==> src/rtl/demux5x16_16_buf_if.sv <==
// Producer/consumer bundle for the 1-to-5 buffered word distributor.
interface demux5x16_16_buf_if #(parameter int WIDTH = 16);
  logic [WIDTH-1:0] in_data;
  logic [2:0]       in_sel;
  logic             in_valid;
  logic             in_ready;
  logic [WIDTH-1:0] out_data0;
  logic [WIDTH-1:0] out_data1;
  logic [WIDTH-1:0] out_data2;
  logic [WIDTH-1:0] out_data3;
  logic [WIDTH-1:0] out_data4;
  logic [4:0]       out_valid;
  logic [4:0]       out_ready;
  logic             sel_err;
  logic [7:0]       drop_count;

  modport master (
    output in_data, in_sel, in_valid, out_ready,
    input  in_ready, out_data0, out_data1, out_data2, out_data3, out_data4,
           out_valid, sel_err, drop_count
  );

  modport slave (
    input  in_data, in_sel, in_valid, out_ready,
    output in_ready, out_data0, out_data1, out_data2, out_data3, out_data4,
           out_valid, sel_err, drop_count
  );
endinterface

==> src/rtl/demux5x16_16_buf.sv <==
// Buffered 1-to-5 word distributor: one producer, five FIFO-backed consumers.
// Illegal selects (5..7) are accepted, dropped, flagged and counted.

// Per-port FIFO lane: DEPTH words, wrap-around pointers, occupancy count.
module demux5x16_16_buf_fifo #(
  parameter  int WIDTH = 16,
  parameter  int DEPTH = 2,
  localparam int AW    = $clog2(DEPTH),
  localparam int CW    = $clog2(DEPTH + 1)
) (
  input  logic             clk,
  input  logic             reset,
  input  logic             push,
  input  logic             pop,
  input  logic [WIDTH-1:0] wdata,
  output logic [WIDTH-1:0] rdata,
  output logic [CW-1:0]    cnt
);
  logic [DEPTH-1:0][WIDTH-1:0] mem;
  logic [AW-1:0]               wp, rp;

  // Storage, pointers and count; push+pop together leaves cnt unchanged.
  always_ff @(posedge clk or posedge reset) begin
    if (reset) begin
      mem <= '0;
      wp  <= '0;
      rp  <= '0;
      cnt <= '0;
    end else begin
      if (push) begin
        mem[wp] <= wdata;
        wp      <= wp + AW'(1);
      end
      if (pop) rp <= rp + AW'(1);
      case ({push, pop})
        2'b10:   cnt <= cnt + CW'(1);
        2'b01:   cnt <= cnt - CW'(1);
        default: ;
      endcase
    end
  end

  assign rdata = mem[rp];
endmodule

module demux5x16_16_buf #(
  parameter int WIDTH = 16,
  parameter int DEPTH = 2
) (
  input logic                clk,
  input logic                reset,
  demux5x16_16_buf_if.slave  bus
);
  localparam int NP = 5;
  localparam int CW = $clog2(DEPTH + 1);

  logic [NP-1:0][WIDTH-1:0] rdata;
  logic [NP-1:0][CW-1:0]    cnt;
  logic [NP-1:0]            vld, push, pop;
  logic                     legal, rdy;

  assign legal = (bus.in_sel < 3'd5);

  // Ready from the addressed port only; a full port still accepts when it
  // pops this same cycle. Illegal selects are always accepted (and dropped).
  always_comb begin
    rdy = 1'b1;
    for (int n = 0; n < NP; n++)
      if (legal && bus.in_sel == 3'(n))
        rdy = (cnt[n] < CW'(DEPTH)) || bus.out_ready[n];
  end

  assign bus.in_ready = rdy;

  for (genvar gi = 0; gi < NP; gi++) begin : g_port
    assign vld[gi]  = (cnt[gi] != '0);
    assign pop[gi]  = vld[gi] && bus.out_ready[gi];
    assign push[gi] = bus.in_valid && rdy && legal && (bus.in_sel == 3'(gi));

    demux5x16_16_buf_fifo #(.WIDTH(WIDTH), .DEPTH(DEPTH)) u_fifo (
      .clk   (clk),
      .reset (reset),
      .push  (push[gi]),
      .pop   (pop[gi]),
      .wdata (bus.in_data),
      .rdata (rdata[gi]),
      .cnt   (cnt[gi])
    );
  end

  assign bus.out_valid = vld;
  assign bus.out_data0 = rdata[0];
  assign bus.out_data1 = rdata[1];
  assign bus.out_data2 = rdata[2];
  assign bus.out_data3 = rdata[3];
  assign bus.out_data4 = rdata[4];

  // Drop flag pulses the cycle after an illegal accept; count saturates at 255.
  always_ff @(posedge clk or posedge reset) begin
    if (reset) begin
      bus.sel_err    <= 1'b0;
      bus.drop_count <= '0;
    end else begin
      bus.sel_err <= bus.in_valid && !legal;
      if (bus.in_valid && !legal && bus.drop_count != 8'hFF)
        bus.drop_count <= bus.drop_count + 8'd1;
    end
  end
endmodule

==> src/flat_wrapper.sv <==
// flat-port wrapper written by rule: the top's interface ports become plain ports
module demux5x16_16_buf_flat 
#(
  parameter int WIDTH = 16,
  parameter int DEPTH = 2
)
  (clk, reset, bus_in_data, bus_in_sel, bus_in_valid, bus_out_ready, bus_in_ready, bus_out_data0, bus_out_data1, bus_out_data2, bus_out_data3, bus_out_data4, bus_out_valid, bus_sel_err, bus_drop_count);
  demux5x16_16_buf_if #(.WIDTH(WIDTH)) bus_i ();
  input logic clk;
  input logic reset;
  input wire logic [$bits(bus_i.in_data)-1:0] bus_in_data;
  input wire logic [$bits(bus_i.in_sel)-1:0] bus_in_sel;
  input wire logic [$bits(bus_i.in_valid)-1:0] bus_in_valid;
  input wire logic [$bits(bus_i.out_ready)-1:0] bus_out_ready;
  output wire logic [$bits(bus_i.in_ready)-1:0] bus_in_ready;
  output wire logic [$bits(bus_i.out_data0)-1:0] bus_out_data0;
  output wire logic [$bits(bus_i.out_data1)-1:0] bus_out_data1;
  output wire logic [$bits(bus_i.out_data2)-1:0] bus_out_data2;
  output wire logic [$bits(bus_i.out_data3)-1:0] bus_out_data3;
  output wire logic [$bits(bus_i.out_data4)-1:0] bus_out_data4;
  output wire logic [$bits(bus_i.out_valid)-1:0] bus_out_valid;
  output wire logic [$bits(bus_i.sel_err)-1:0] bus_sel_err;
  output wire logic [$bits(bus_i.drop_count)-1:0] bus_drop_count;
  assign bus_i.in_data = bus_in_data;
  assign bus_i.in_sel = bus_in_sel;
  assign bus_i.in_valid = bus_in_valid;
  assign bus_i.out_ready = bus_out_ready;
  assign bus_in_ready = bus_i.in_ready;
  assign bus_out_data0 = bus_i.out_data0;
  assign bus_out_data1 = bus_i.out_data1;
  assign bus_out_data2 = bus_i.out_data2;
  assign bus_out_data3 = bus_i.out_data3;
  assign bus_out_data4 = bus_i.out_data4;
  assign bus_out_valid = bus_i.out_valid;
  assign bus_sel_err = bus_i.sel_err;
  assign bus_drop_count = bus_i.drop_count;
  demux5x16_16_buf #(.WIDTH(WIDTH), .DEPTH(DEPTH)) u_core (.clk(clk), .reset(reset), .bus(bus_i));
endmodule
==> config.mk <==
export PLATFORM = asap7
export DESIGN_NAME = demux5x16_16_buf_flat
export DESIGN_NICKNAME = d
export VERILOG_FILES = /design/src/rtl/demux5x16_16_buf_if.sv /design/src/rtl/demux5x16_16_buf.sv /design/src/flat_wrapper.sv
export SDC_FILE = /design/constraint.sdc
export NUM_CORES = 1
export LEC_CHECK = 0
export BUFFER_PORTS_ARGS = -buffer_cell BUFx2_ASAP7_75t_R
export CAP_MARGIN = 15
export CORE_MARGIN = 1.5
export CORE_UTILIZATION = 32
export CORNER = WC
export CTS_CLUSTER_DIAMETER = 15
export DETAILED_ROUTE_END_ITERATION = 10
export GPL_TIMING_DRIVEN = 0
export PLACE_DENSITY = 0.5
export SYNTH_ARGS = -nofsm -noshare
export SYNTH_HDL_FRONTEND = slang
export SYNTH_SLANG_ARGS = --single-unit
==> constraint.sdc <==
# times in ps, capacitances in fF
create_clock -name clk -period 2530 [get_ports clk]
set_input_delay 253 -clock clk [delete_from_list [all_inputs] [get_ports clk]]
set_output_delay 253 -clock clk [all_outputs]
set_load 2 [all_outputs]
==> Word level (Yosys, flattened, before mapping) <==
Index checks and enable logic that the tools add are counted.
{ "totals": {"reg_bits": 189, "inputBits": 27, "out_inout_bits": 95, "elab_cells": 160} }
{ "classes": {"add_sub_neg": 21, "order_cmp": 21, "n_eq_ne": 15, "muxes": 35, "reduce_logical": 41} }
{ "ops": {"columns": ["operator", "count"], "rows": [
  ["16-bit two-way mux", 15],
  ["32-bit bitwise mux", 5],
  ["16-bit demux with 1-bit select", 5],
  ["1-bit logical AND", 24],
  ["1-bit by 2-bit less-than comparator with 1-bit output, second input constant", 10],
  ["2-bit case mux with 2 select lines", 5],
  ["2-bit nonzero test", 10],
  ["1-bit adder, second input constant", 10],
  ["2-bit by 1-bit adder with 2-bit output, second input constant", 5],
  ["2-bit by 1-bit == test with 1-bit output, second input constant", 5],
  ["2-bit == test, second input constant", 5],
  ["2-bit less-than comparator, second input constant", 5],
  ["2-bit by 1-bit subtractor with 2-bit output, second input constant", 5],
  ["8-bit by 1-bit adder with 8-bit output, second input constant", 1],
  ["8-bit != test, second input constant", 1],
  ["3-bit by 2-bit == test with 1-bit output, second input constant", 2],
  ["1-bit greater-or-equal comparator, second input constant", 5],
  ["1-bit logical OR", 5],
  ["1-bit two-way mux", 5],
  ["3-bit by 1-bit == test with 1-bit output, second input constant", 1],
  ["3-bit == test, second input constant", 1],
  ["3-bit logical NOT", 1],
  ["3-bit less-than comparator, second input constant", 1],
  ["1-bit logical NOT", 1]
]} }

==> Depth between registers and ports, before layout <==
Gate-level depths: netlist of the first run.
{ "depth": {"word_depth": 12, "ltp_mapped": 8, "depth_no_buf": 6} }

==> Cells and area by module <==
A second synthesis of the first run with hierarchy kept.
{ "hier_totals": {"hier_cells": 978, "area_unflattened_um2": 144.867} }
{ "by_module_without_submodules": {"columns": ["module", "n_inst", "cells_each", "area_each_um2", "seq_area_each_um2"], "rows": [
  ["demux5x16_16_buf_fifo", 5, 178, 26.944, 13.647],
  ["demux5x16_16_buf", 1, 88, 10.148, 3.412]
]} }

==> Worst setup path after synthesis of the first run <==
No wires, ideal clock.
{ "synth_timing": {"path_type": "input to output", "startpoint": "in bus_in_sel[0]", "endpoint": "out bus_in_ready", "t_arrival_ps": 459.5, "required_ps": 2277.0, "setup_slack_ps": 1817.5, "path_stages": 6, "n_path_buf": 1, "cell_sequence": "BUFx6f -> INVx2 -> OR4x1 -> NAND3x2 -> NAND2x1 -> AND2x2"} }
{ "synth_between": {"elab_chain_len": 7, "word_cells_on_any_way": 16, "cone_classes": "order compare: 1; eq/ne: 4; mux: 5; reduce/logical: 6"} }
{ "synth_rtl": {"columns": ["element", "line_no", "source"], "rows": [
  ["start: declaration", "flat_wrapper.sv:12", "input wire logic [$bits(bus_i.in_sel)-1:0] bus_in_sel;"],
  ["3-bit less-than comparator or 3-bit logical NOT (tied branches)", "demux5x16_16_buf.sv:62, demux5x16_16_buf.sv:69", null],
  ["1-bit logical AND", "demux5x16_16_buf.sv:69", "if (legal && bus.in_sel == 3'(n))"],
  ["1-bit two-way mux (4 in series)", "demux5x16_16_buf.sv:69", null],
  ["1-bit two-way mux *", "demux5x16_16_buf.sv:69", null],
  ["end: declaration", "flat_wrapper.sv:15", "output wire logic [$bits(bus_i.in_ready)-1:0] bus_in_ready;"]
]} }
Every way passes the cells marked *; elsewhere a longest branch is shown, timed or not.

==> Final worst setup path of the first run <==
{ "layout_timing": {"startpoint": "in bus_in_sel[2]", "endpoint": "out bus_in_ready"} }
Same word-level chain as after synthesis.

==> results of run 1 <==
[state kept, by name, indices dropped and copies added, names as in the netlist]
register and count:
u_core.bus.drop_count 8, u_core.bus.sel_err 1, u_core.g_port.u_fifo.cnt 10, u_core.g_port.u_fifo.mem 160
u_core.g_port.u_fifo.rp 5, u_core.g_port.u_fifo.wp 5
[worst max-delay path by stage]
stage | depth (start not counted) | end
floorplan | 1 | u_core.bus.drop_count[0]
global placement | 2 | u_core.g_port[3].u_fifo.mem[18]
detailed placement | 8 | bus_in_ready
CTS | 8 | bus_in_ready
global route | 8 | bus_in_ready
finish | 8 | bus_in_ready
[final cells by class]
class / count / area, um2 / area share [%]
Tap cell: 152 / 4.43 / 2.65
Multi-Input combinational cell: 574 / 57.0 / 34.1
Buffer: 74 / 6.36 / 3.80
Sequential cell: 189 / 71.6 / 42.8
Timing Repair Buffer: 110 / 9.51 / 5.68
Clock inverter: 3 / 0.219 / 0.131
Inverter: 106 / 4.72 / 2.82
Clock buffer: 28 / 5.10 / 3.05
Tie cell: 189 / 8.27 / 4.94
[logic make-up (layout without fill, tap and decap cells)]
kind of cell	Yosys count	in the layout	share of synthesized area, %
flip-flops	189	189	51.3
other	1	189	0.0313
buffers and inverters	180	321	7.90
AO/OA/AOI/OAI	283	283	21.0
XOR/XNOR	25	25	2.87
AND/OR/NAND/NOR	266	266	17.0
[metal layers]
metal	vias to the layer above	global-route usage (%)	share of wire (%)
M1	3432	-	-
M2	5502	18.1	45
M3	379	13.8	47
M4	83	2.05	6.3
M5	0	1.81	2.5
M6	0	0	0
M7	-	0	0
[layout by cell type, fill, tap and decap left out, types with 8 or more instances in the layout]
| cell | netlist | layout |
|---|---|---|
| NAND2x1 | 237 | 237 |
| XNOR2x2 | 23 | 23 |
| DFFASRHQNx1 | 189 | 189 |
| BUFx2 | 48 | 155 |
| OA21x2 | 243 | 243 |
| INVx1 | 104 | 103 |
| BUFx6f | 8 | 8 |
| OR4x1 | 8 | 8 |
| AO21x1 | 22 | 22 |
| BUFx10 | 0 | 20 |
| AND2x2 | 8 | 8 |
| TIEHIx1 | 1 | 189 |
| BUFx3 | 14 | 14 |
[stage by stage]
step / util (%) / instances / instance area (um2) / power, W
floorplan: - / 1132 / 148 / 0.000265
global route: 39.1 / 1425 / 167 / 0.000373
finish: 39.1 / 1425 / 167 / 0.000358
global placement: 37.4 / 1388 / 160 / 0.000305
detailed placement: 37.9 / 1394 / 162 / 0.000304
CTS: 39.1 / 1425 / 167 / 0.000362
[power groups by stage]
stage | Sequential, W | Clock, W | Combinational [W]
2_1_floorplan | 0.000139 | 0 | 0.000126
3_3_place_gp | 0.000142 | 0 | 0.000163
3_5_place_dp | 0.000140 | 0 | 0.000164
4_1_cts | 0.000139 | 0.0000579 | 0.000165
5_1_grt | 0.000141 | 0.0000602 | 0.000172
6_report | 0.000139 | 0.0000569 | 0.000162
[worst register-to-register path, stage by stage, from the launching register on]
cell and delay (ps):
DFFASRHQNx1 109, OR2x2 48, AND5x1 48, BUFx2 55, NAND2x1 57, BUFx2 70, OA21x2 44
==> flow_results.org, run 1 <==
** Power and ir drop
- Dividing total power by cell area gives a power density of roughly 2100 mW/mm2.
- In this run the power spent charging and discharging nets is roughly 0.00012 W.
- Of the total power, the share spent switching nets is 33.2%.
- Sequential cells account for about 39% of the total power.
- For this design the static power due to leakage is between 1500 and 2000 nW.
- Cell internal power was estimated by the tool at around 0.00024 W.
- Comb pwr share :: between 40% and 50%
- Share of total power in the clock network :: 15.9%
- Across the VDD grid, the largest voltage drop is 0.000673 V.

** Timing
- Between clock sinks in the finished design, the worst skew comes to around 7.7 ps.
- After layout, the minimum clock period comes to roughly 790 ps.
- Number of hold-slack violations in the final timing report :: 0
- Hold is met by slightly below 90 ps.
- Max-slew violations :: 0
- Slew at the pin closest to its max-slew limit :: approximately 110 ps
- Sum of negative setup slack :: 0 ps
- Worst slew slack as a fraction of its limit :: between 60% and 70%
- Once routing completed, OpenROAD measured the worst setup slack at 1738 ps.
- Achievable clock frequency :: ~1.3 GHz
- Dividing the final minimum period by the clock period gives roughly 31%.
- RSZ-0062 raised after global routing :: no
- # setup viols final :: 0

** Yosys
- Post-Syn Area :: between 100 and 150 um2
- The netlist uses 27 different library cells.
- In the synthesized netlist the async set-or-reset flop fraction comes to between 90% and 100%.
- Yosys instantiated no cell more often than OA21x2.
- For this run, the number of Yosys warnings is 1.
- Dominant synthesized flop cell :: DFFASRHQNx1
- Cell types occupying the most area after synthesis :: DFFASRHQNx1, OA21x2, NAND2x1, INVx1, XNOR2x2
- Fraction of post-synthesis cell area in the top cell type by area :: between 50 and 60%
- Of all cell types, the one taking the most synthesized area is DFFASRHQNx1.
- Most numerous cell types in the synthesized netlist :: OA21x2, NAND2x1, DFFASRHQNx1
- Number of cells produced by synthesis :: 944
- Sequential element share of the synthesized area :: between 50% and 60%
- Syn avg cell area :: 0.148 um2
- Number of register bits inferred by synthesis :: roughly 190

** Setup path
- Endpoint of the lowest-slack register-to-register path :: u_core.g_port[4].u_fifo.mem[22]
- Register-to-Register Setup Slack :: between 2000 and 2500 ps
- Along the worst path, the maximum fanout reaches 10.
- Critical Path Sink Type :: output port
- Reg2Reg Depth :: 6
- Startpoint kind of the worst setup timing path :: primary input
- Launch point of the critical path :: bus_in_sel[2]
- Worst path bufs/invs :: 4
- The critical path goes through BUFx2, INVx3, OA211x2, OAI22x1, BUFx6f, NAND2x1, AND2x2, BUFx2.
- Counting stages on the worst path, the most repeated cell is BUFx2.
- The worst register-to-register path begins at u_core.g_port[4].u_fifo.cnt[1].
- By startpoint and endpoint, the worst setup path is classified as primary input to output port.
- In this design, the stage delay of the slowest critical-path cell is ~58 ps.
- Data arrives at the worst endpoint at approximately 540 ps.
- Kind of cell with the highest combined delay on the critical path :: buffers and inverters
- The largest individual stage delay along the critical path comes from the cell OA211x2.
- Data on the critical path is required at its endpoint by 2277 ps.

** Clocking
- Post-CTS timing repair inserted 0 buffers for setup.
- The later pin in the worst-skew pair is clocked with a latency of roughly 130 ps.
- Clock sink count :: around 190
- Number of buffers inserted during clock tree synthesis :: 17
- Clock-pin slew was measured on the worst setup and hold paths at around 25 ps.
- In this run the clock root is driven by a BUFx4.
- Maximum buffer depth of the clock tree :: 2
- In this run, post-CTS hold repair placed 0 buffers.
- The clock tree synthesis step divided the H-tree into 4 levels.
- CTS tree :: done
- Gates resized during post-CTS repair numbered 0.

** Global route
- The via count of the first global-routing pass was 8420.
- For this run the aggregate overflow at the end of global routing stands at 0.
- Pin count of the biggest net entering global routing :: 37
- In the global route stage, overall resource usage came out at approximately 7.3%.
- The first global-routing pass estimated 5060 um of wire.

** Detailed routing
- Summed over all layers, the routed wires come to ~3400 um.
- Routed wl M3 :: 1590 um
- DRC viols :: 0
- Summing over every cut layer, the via total after detailed routing is ~9400.
- Remaining antenna violation count after routing :: 0
- For this block, the initial DRC count from the detailed router was roughly 170.
- For this block, wires on M2 add up to 1520 um.
- Dividing the detail-routed via count by the number of cells gives 6.59.
- For this run, the detailed router's first-pass iteration total came to 3.
- Detailed routing placed a total of around 210 um of wire on M4.
- After detailed routing, the average wire length per cell comes to about 2.4 um.

** Finish
- The number of antenna diodes in the final layout is 0.
- Area Overhead vs Synth :: 19.7%
- The net count of the finished layout is ~1300.
- Cells with a size suffix above 1 make up between 30% and 40% of the layout.
- The filler cells instantiated in the layout total 2236.

** Floorplan
- Height of the die :: roughly 24 um
- The die covers roughly 570 um2.
- Top Ports :: 122
- Die width :: ~24 um
- The region available for standard cell placement spans about 430 um2.
- The initial utilization of the core area, before any placement, comes to approximately 33%.
- In this run the core area contains between 70 and 80 standard-cell rows.

** Placement
- Detailed-placement wirelength estimate :: ~2400 um
- Final weighted congestion in routability-driven placement :: about 0.53
- DP Worst Slack :: 1737 ps
- In this run the tool buffered the top-level ports with about 100 buffer cells.

** Worst hold path
- Counting instances, the worst hold path has a depth of 1.
- Class of the most critical hold timing path :: flip-flop to flip-flop
- The path with the worst hold slack has its endpoint at u_core.bus.drop_count[7].
- Source of the worst hold timing path :: u_core.bus.drop_count[6]

** Outcome
- Run status :: finished, final reports clean

** Run
- Count of maximum capacitance violations :: 0
Note: power is estimated with default switching activity, not from simulation.
==> inputs of run 2 (changes only) <==
Settings changed: PLACE_DENSITY 0.5 to 0.51.
Clock period 2530 ps to 704 ps, I/O delays scaled along.
==> run 2 against run 1 <==
Effect of this change: clock power grew to 3.4 times the previous value; sequential cell count did not move; highest routed layer unchanged; setup slack got worse by 1600 ps; sequential share of layout area is 0.16 points lower; critical endpoint unchanged; first-iteration DRC count increased by 26%; core utilization increased by 0.15 points; combinational power increased to 3.6 times the previous value; register-to-register slack got worse by 1800 ps; power increased to 3.5 times the previous value.
==> flow_results.org, run 2 (synthesis results as in run 1) <==
** Outcome
- Run status :: finished, final reports clean (unchanged)

** Clocking
- Number of buffers inserted during clock tree synthesis :: 17 (unchanged)
- H-tree depth :: 4 (unchanged)
- Source-to-sink clock delay at the later pin of the worst-skew pair :: 130 ps (was 129 ps)
- The total of cells resized after clock tree synthesis is 0 (unchanged).
- The maximum buffer depth of the clock tree was 2 (unchanged).
- The CTS sink count is 189 (unchanged).
- Clock-pin slew on the worst setup and hold paths :: 28 ps (was 25 ps)
- The buffer cell driving the clock tree root is BUFx4 (unchanged).
- The TritonCTS clock tree is done (unchanged).

** Setup path
- The worst-path maximum fanout is 10 (unchanged).
- Largest stage delay, worst path :: 113 ps (was 58 ps)
- The data arrival time of the critical path came to 471 ps (was 539 ps).
- The cell type group with the largest total delay on the critical path was flip-flops (was buffers and inverters).
- Cell-by-cell trace of the critical path: OA211x2, OAI22x1, BUFx6f, NAND2x1, AND2x2, BUFx2 (was BUFx2, INVx3, OA211x2, OAI22x1, BUFx6f, NAND2x1, AND2x2, BUFx2).
- The required time of the critical path is 634 ps (was 2277 ps).
- Startpoint kind of the worst setup timing path :: flip-flop (was primary input)
- Crit path max-delay cell type :: DFFASRHQNx1 (was OA211x2)
- Critical path class :: flip-flop to output port (was primary input to output port)
- Critical Path Sink Type :: output port (unchanged)
- The worst path buffer plus inverter count was 2 (was 4).

** Timing
- Max-slew violations :: 0 (unchanged)
- RSZ-0062 raised after global routing :: no (unchanged)
- For this run, the top clock speed supported by timing is 1.85 GHz.
- The final setup violation count is 0 (unchanged).
- Worst-case clock skew :: 8.83 ps (was 7.67 ps)
- The hold violation total from the final report was 0 (unchanged).
- Worst slew slack as a fraction of its limit :: 68.0% (was 66.7%)
- Final worst path period need :: 541 ps
- Slew at the pin closest to its max-slew limit :: 102 ps (was 107 ps)
- Final cycle utilization of the critical path :: roughly three quarters
- The worst hold slack across all endpoints came to 5.99 ps (was 87.6 ps).
- Post-route setup slack :: 163 ps (was 1738 ps)

** Global route
- Pin count of the biggest net entering global routing :: 57 (was 37)
- Overall Global Routing Usage :: 7.19% (was 7.30%)
- The residual overflow from global routing was 0 (unchanged).
- Via count of the first global-routing pass :: 8314 (was 8420)
- The global-route wire length before repair is 4990 um (was 5060 um).

** Detailed routing
- DRC viols :: 0 (unchanged)
- The first-pass iteration count of the detailed router came to 4 (was 3).
- The overall routed net length was 3410 um (about the same).
- The routed wire length per instance is 2.38 um (was 2.39 um).
- The count of antenna-violating nets left after detailed routing is 0 (unchanged).
- The starting DRC count in detailed routing came to 213 (was 169).
- Vias per cell :: 6.53 (was 6.59)
- DR vias :: 9364 (was 9396)

** Placement
- Detailed-placement wirelength estimate :: 2380 um (was 2390 um)
- Final weighted congestion in routability-driven placement :: 0.534 (was 0.531)
- Buffers on Ports :: 104 (unchanged)
- DP Worst Slack :: 224 ps (was 1737 ps)

** Power and ir drop
- The worst vdd rail ir drop is 0.00219 V (was 0.000673 V).
- The total power of the final layout was 0.00127 W (was 0.000358 W).
- Comb pwr share :: 45.7% (was 45.4%)
- Pwr dens :: 7550 mW/mm2 (was 2140 mW/mm2)
- Net switching fraction of the power :: 34.6% (was 33.2%)
- The power share of the sequential group came to 39.2% (was 38.8%).
- The part of the total power dissipated in the clock network came to 15.1% (was 15.9%).
- The switching power total is 0.000438 W (was 0.000119 W).
- Int Power :: 0.000828 W (was 0.000237 W)
- Leakage dissipation :: 1580 nW (was 1590 nW)

** Finish
- The most frequent standard cell in the layout excluding fill and tap cells was OA21x2 (unchanged).
- Leading cell types in the layout, fill and taps excluded: OA21x2, NAND2x1, DFFASRHQNx1, TIEHIx1, BUFx2 (unchanged).
- The register name with the most flops is u_core.g_port.u_fifo.mem (unchanged).
- NumNets Final :: 1296 (was 1288)
- The flip-flop count of the largest register after layout came to 160 (unchanged).
- The number of diodes came to 0 (unchanged).
- The area added between synthesis and finish is 20.2% (was 19.7%).
- The number of fillers in the final layout came to 2195 (was 2236).
- The fraction of layout instances using a drive strength above 1 is 40.2% (was 39.8%).
- Registers with the highest flip-flop counts: u_core.g_port.u_fifo.mem x160, u_core.g_port.u_fifo.cnt x10, u_core.bus.drop_count x8 (unchanged).

** Floorplan
- The I/O pin count was 122 (unchanged).
- Height of the die :: 23.9 um (unchanged)
- Placeable core region :: 428 um2 (unchanged)
- Die Outline Area :: 571 um2 (unchanged)
- The die boundary width came to 23.9 um (unchanged).
- The effective utilization at floorplan is 32.7% (unchanged).
- Standard-cell row count :: 76 (unchanged)

** Worst hold path
- The path class of the lowest-slack min-delay path was primary input to flip-flop (was flip-flop to flip-flop).

** Run
- Count of maximum capacitance violations :: 0 (unchanged)
run 2: cell count changes in the layout (fill, tap and decap cells not counted):
cell          change
BUFx10            -4
BUFx8             -3
INVx4             +3
INVx6             +2
BUFx2             +7
BUFx16f           -5
BUFx24            +3
CKINVDCx5p33      +3
INVx5             +3
run 2: layer usage:
layer	up-vias	GRT usage (%)	routed length (um)
M6	0	0	0
M3	392	14.3	1640
M7	-	0	0
M2	5456	16.9	1440
M1	3449	-	-
M5	0	1.36	81
M4	67	2.60	254
run 2: cell type report:
class,instances,area [um2],share of cell area [%]
Sequential cell,189,71.6,42.7
Clock buffer,18,3.54,2.11
Tap cell,152,4.43,2.64
Clock inverter,14,1.95,1.16
Buffer,74,6.36,3.79
Tie cell,189,8.27,4.92
Timing Repair Buffer,118,9.94,5.92
Inverter,106,4.75,2.83
Multi-Input combinational cell,574,57.0,34.0
run 2: repair_timing:
item	in CTS	in global routing
endpoints found under the hold margin	25	7
setup buffers	0	0
hold buffers	6	4
run 2: final timing paths:
| kind | start | endpoint | slack [ps] | cells past startpoint |
|---|---|---|---|---|
| max reg2reg | u_core.g_port[4].u_fifo.cnt[1] | u_core.g_port[4].u_fifo.mem[17] | 234 | 6 |
| max | u_core.g_port[3].u_fifo.cnt[1] | bus_in_ready | 163 | 6 |
| min reg2reg | u_core.bus.drop_count[7] | u_core.bus.drop_count[7] | 86 | 1 |
| min | bus_in_data[10] | u_core.g_port[0].u_fifo.mem[26] | 6 | 2 |
| min in group asynchronous | reset | u_core.g_port[4].u_fifo.mem[1] | 10 | 4 |
| max in group asynchronous | reset | u_core.g_port[1].u_fifo.mem[9] | 462 | 7 |
run 2: power by group through the flow:
stage / Sequential, W / Clock (W) / Combinational (W)
3_5_place_dp: 0.000503 / 0 / 0.000587
5_1_grt: 0.000505 / 0.000203 / 0.000614
6_report: 0.000497 / 0.000191 / 0.000580
3_3_place_gp: 0.000506 / 0 / 0.000582
2_1_floorplan: 0.000496 / 0 / 0.000450
4_1_cts: 0.000498 / 0.000195 / 0.000589
run 2: per-stage QoR:
| step | TNS, ps | utilization [%] | instances | cell area (um2) |
|---|---|---|---|---|
| detailed placement | 0 | 37.8 | 1392 | 162 |
| finish | 0 | 39.3 | 1434 | 168 |
| global placement | -1076 | 37.4 | 1388 | 160 |
| global route | 0 | 39.3 | 1434 | 168 |
| CTS | 0 | 39.2 | 1430 | 168 |
| floorplan | 0 | - | 1132 | 148 |
==> inputs of run 3 (changes only) <==
Settings changed: PLACE_DENSITY 0.51 to 0.5.
Clock period 704 ps to 500 ps, I/O delays scaled along.
==> run 3 against run 2 <==
Effect of this change: core utilization rose by 0.34 points; count of clock-buffer cells in the layout increased by 3; register-to-register slack worse by 200 ps; first-iteration DRC count down 22%; sequential power rose by 40%; power rose by 42%; via count rose by 1.5%; critical endpoint unchanged.
==> flow_results.org, run 3 (synthesis results as in run 1) <==
** Power and ir drop
- Pwr dens :: 10600 mW/mm2 (was 7550 mW/mm2)
- The internal power was 0.00119 W (was 0.000828 W).
- The combinational group share of total power came to 45.7% (about the same).
- The net switching share of the total power was 34.0% (was 34.6%).
- The power share of the sequential group was 38.8% (was 39.2%).
- The part of the total power dissipated in the clock network is 15.5% (was 15.1%).
- Power dissipated by switching net loads :: 0.000612 W (was 0.000438 W)
- The worst vdd rail ir drop is 0.00295 V (was 0.00219 V).
- Leakage dissipation :: 1620 nW (was 1580 nW)

** Setup path
- Endpoint of the lowest-slack register-to-register path :: u_core.g_port[0].u_fifo.mem[22] (was u_core.g_port[4].u_fifo.mem[17])
- The reg-to-reg setup timing slack was 31 ps (was 234 ps).
- Startpoint kind of the worst setup timing path :: flip-flop (unchanged)
- Required @ worst endpoint :: 450 ps (was 634 ps)
- Launch point of the worst reg-to-reg path :: u_core.g_port[1].u_fifo.cnt[1] (was u_core.g_port[4].u_fifo.cnt[1])
- The capturing instance or port of the critical path is bus_in_ready (unchanged).
- Data arrival time at the worst-slack endpoint :: 435 ps (was 471 ps)
- The critical path capture point type is an output port (unchanged).
- The worst-path maximum fanout was 4 (was 10).
- The worst reg2reg path depth came to 6 (unchanged).
- Critical path class :: flip-flop to output port (unchanged)
- The startpoint of the worst setup timing path is u_core.g_port[2].u_fifo.cnt[1] (was u_core.g_port[3].u_fifo.cnt[1]).

** Detailed routing
- The count of antenna-violating nets left after detailed routing came to 0 (unchanged).
- The via-per-instance ratio was 6.52 (was 6.53).
- The detailed-route DRC error count is 0 (unchanged).
- The total vias in the final route was 9507 (was 9364).
- The overall routed net length was 3390 um (was 3410 um).
- Starting DRT DRC Count :: 166 (was 213)
- Drt first pass iters :: 4 (unchanged)
- Drt wl/cell :: 2.32 um (was 2.38 um)

** Timing
- The worst path uses 96.9% of the clock period.
- RSZ-0062 raised after global routing :: yes (was no)
- Worst slew slack as a fraction of its limit :: 68.4% (was 68.0%)
- The final setup violation count came to 0 (unchanged).
- Static timing analysis puts the maximum clock frequency at 2.06 GHz.
- Worst-case clock skew :: 8.44 ps (was 8.83 ps)
- The hold violation total from the final report was 0 (unchanged).
- Max-slew violations :: 0 (unchanged)
- Final worst path period need :: 485 ps
- The slew at the pin with the worst max-slew slack was 101 ps (was 102 ps).
- The smallest setup slack after layout was 15.3 ps (was 163 ps).

** Worst hold path
- Class of the most critical hold timing path :: primary input to flip-flop (unchanged)
- The number of cells on the worst hold path was 5 (was 2).

** Global route
- The global-route wire length before repair was 5070 um (was 4990 um).
- The residual overflow from global routing came to 0 (unchanged).
- The via count of the first global-routing pass is 8621 (was 8314).
- The global-route usage over all layers was 7.25% (was 7.19%).
- The largest net degree at the start of global routing came to 54 (was 57).

** Placement
- The placer's final routability congestion estimate was 0.542 (was 0.534).
- The HPWL after detailed placement is 2340 um (was 2380 um).
- DP Worst Slack :: 40.2 ps (was 224 ps)
- The placed cell count was 1392 (unchanged).
- Buffers on Ports :: 104 (unchanged)

** Floorplan
- The die boundary width is 23.9 um (unchanged).
- The floorplan die height came to 23.9 um (unchanged).
- Initial core utilization :: 32.7% (unchanged)
- The floorplan die area is 571 um2 (unchanged).
- Standard-cell row count :: 76 (unchanged)
- Placeable core region :: 428 um2 (unchanged)
- The I/O pin count is 122 (unchanged).

** Finish
- Area used by multi-input combinational logic :: 57.0 um2 (unchanged)
- Proportion of layout cells with a drive suffix above 1 :: 41.3% (was 40.2%)
- The most frequent standard cell in the layout excluding fill and tap cells is OA21x2 (unchanged).
- The number of nets in the final layout came to 1320 (was 1296).
- The area added between synthesis and finish is 21.2% (was 20.2%).
- Number of flip-flops in the largest register :: 160 (unchanged)
- Leading cell types in the layout, fill and taps excluded: OA21x2, NAND2x1, DFFASRHQNx1, TIEHIx1, BUFx2 (unchanged).
- Registers with the highest flip-flop counts :: u_core.g_port.u_fifo.mem x160, u_core.g_port.u_fifo.cnt x10, u_core.bus.drop_count x8 (unchanged)
- The number of fillers in the final layout was 2254 (was 2195).
- The number of diodes is 0 (unchanged).
- The post-route non-filler standard cell count is 1458 (was 1434).
- Area taken by flip-flops and latches :: 71.6 um2 (unchanged)
- Largest register by flop count :: u_core.g_port.u_fifo.mem (unchanged)

** Run
- Count of maximum capacitance violations :: 0 (unchanged)

** Clocking
- Number of buffers inserted during clock tree synthesis :: 17 (unchanged)
- The TritonCTS clock tree is done (unchanged).
- Buffer cell driving the clock tree root :: BUFx4 (unchanged)
- The CTS sink count was 189 (unchanged).
- Source-to-sink clock delay at the later pin of the worst-skew pair :: 129 ps (was 130 ps)
- Clock-pin slew on the worst setup and hold paths :: 27 ps (was 28 ps)
- H-tree depth :: 4 (unchanged)
- The maximum buffer depth of the clock tree is 2 (unchanged).

** Outcome
- Run status: finished, final reports clean (unchanged).
## run 3: changes by cell type in the layout (fill, tap and decap cells not counted), sizes merged
cell | previous run | this run
CKINVDC | 3 | 0
BUF | 210 | 237
## run 3: what timing repair did
action                                  CTS  global route
gates cloned                              0             0
pin swaps                                 1             1
hold buffers                             27             2
resized for setup                         0             4
setup buffers                             5             0
endpoints found under the setup margin    1            30
endpoints found under the hold margin   268             2
## run 3: layout make-up
class / instances / share of cell area [%]
clock buffer: 21 / 2.45
timing repair buffer: 142 / 6.90
clock inverter: 11 / 0.577
tie: 189 / 4.88
multi-input combinational: 574 / 33.7
buffer: 74 / 3.79
tap: 152 / 2.62
sequential: 189 / 42.3
inverter: 106 / 2.81
## run 3: layer usage
layer  GRT usage (%)  wire (um)  up-vias
M1                 -          -     3497
M2              17.7       1450     5521
M3              14.2       1600      416
M4              2.18        251       73
M5              1.53         78        0
M6                 0          0        0
M7                 0          0        -
## run 3: how the worst min path moves through the flow
stage	startpoint	endpoint	slack (ps)
3_5_place_dp	reset	u_core.g_port[4].u_fifo.mem[29]	66
3_3_place_gp	u_core.bus.drop_count[7]	u_core.bus.drop_count[7]	88
2_1_floorplan	bus_out_ready[2]	u_core.g_port[2].u_fifo.cnt[1]	68
5_1_grt	bus_out_ready[4]	u_core.g_port[4].u_fifo.cnt[1]	0.9
6_report	bus_out_ready[4]	u_core.g_port[4].u_fifo.cnt[1]	9
4_1_cts	bus_out_ready[0]	u_core.g_port[0].u_fifo.rp	2
## run 3: critical path: stages, from the launching register on
cell and delay [ps]:
DFFASRHQNx1 96, OA211x2 56, OAI22x1 38, BUFx6f 38, NAND2x1 13, AND2x2 32, BUFx2 33
## run 3: power groups by stage
stage | clock (W) | sequential (W) | combinational, W
after floorplan | 0 | 0.000699 | 0.000633
after global placement | 0 | 0.000712 | 0.000818
after detailed placement | 0 | 0.000707 | 0.000825
after CTS | 0.000284 | 0.000699 | 0.000833
after global routing | 0.000294 | 0.000709 | 0.000872
final | 0.000279 | 0.000698 | 0.000822
## run 3: through the flow
| stage | hold WS, ps | total power, W | area [um2] | util [%] | TNS (ps) |
|---|---|---|---|---|---|
| floorplan | 68.1 | 0.00133 | 148 | - | 0 |
| global placement | 87.6 | 0.00153 | 160 | 37.4 | -36480 |
| detailed placement | 65.9 | 0.00153 | 162 | 37.8 | 0 |
| CTS | 1.78 | 0.00182 | 169 | 39.6 | 0 |
| global route | 0.945 | 0.00187 | 169 | 39.6 | -9.13 |
| finish | 9.09 | 0.00180 | 169 | 39.6 | 0 |
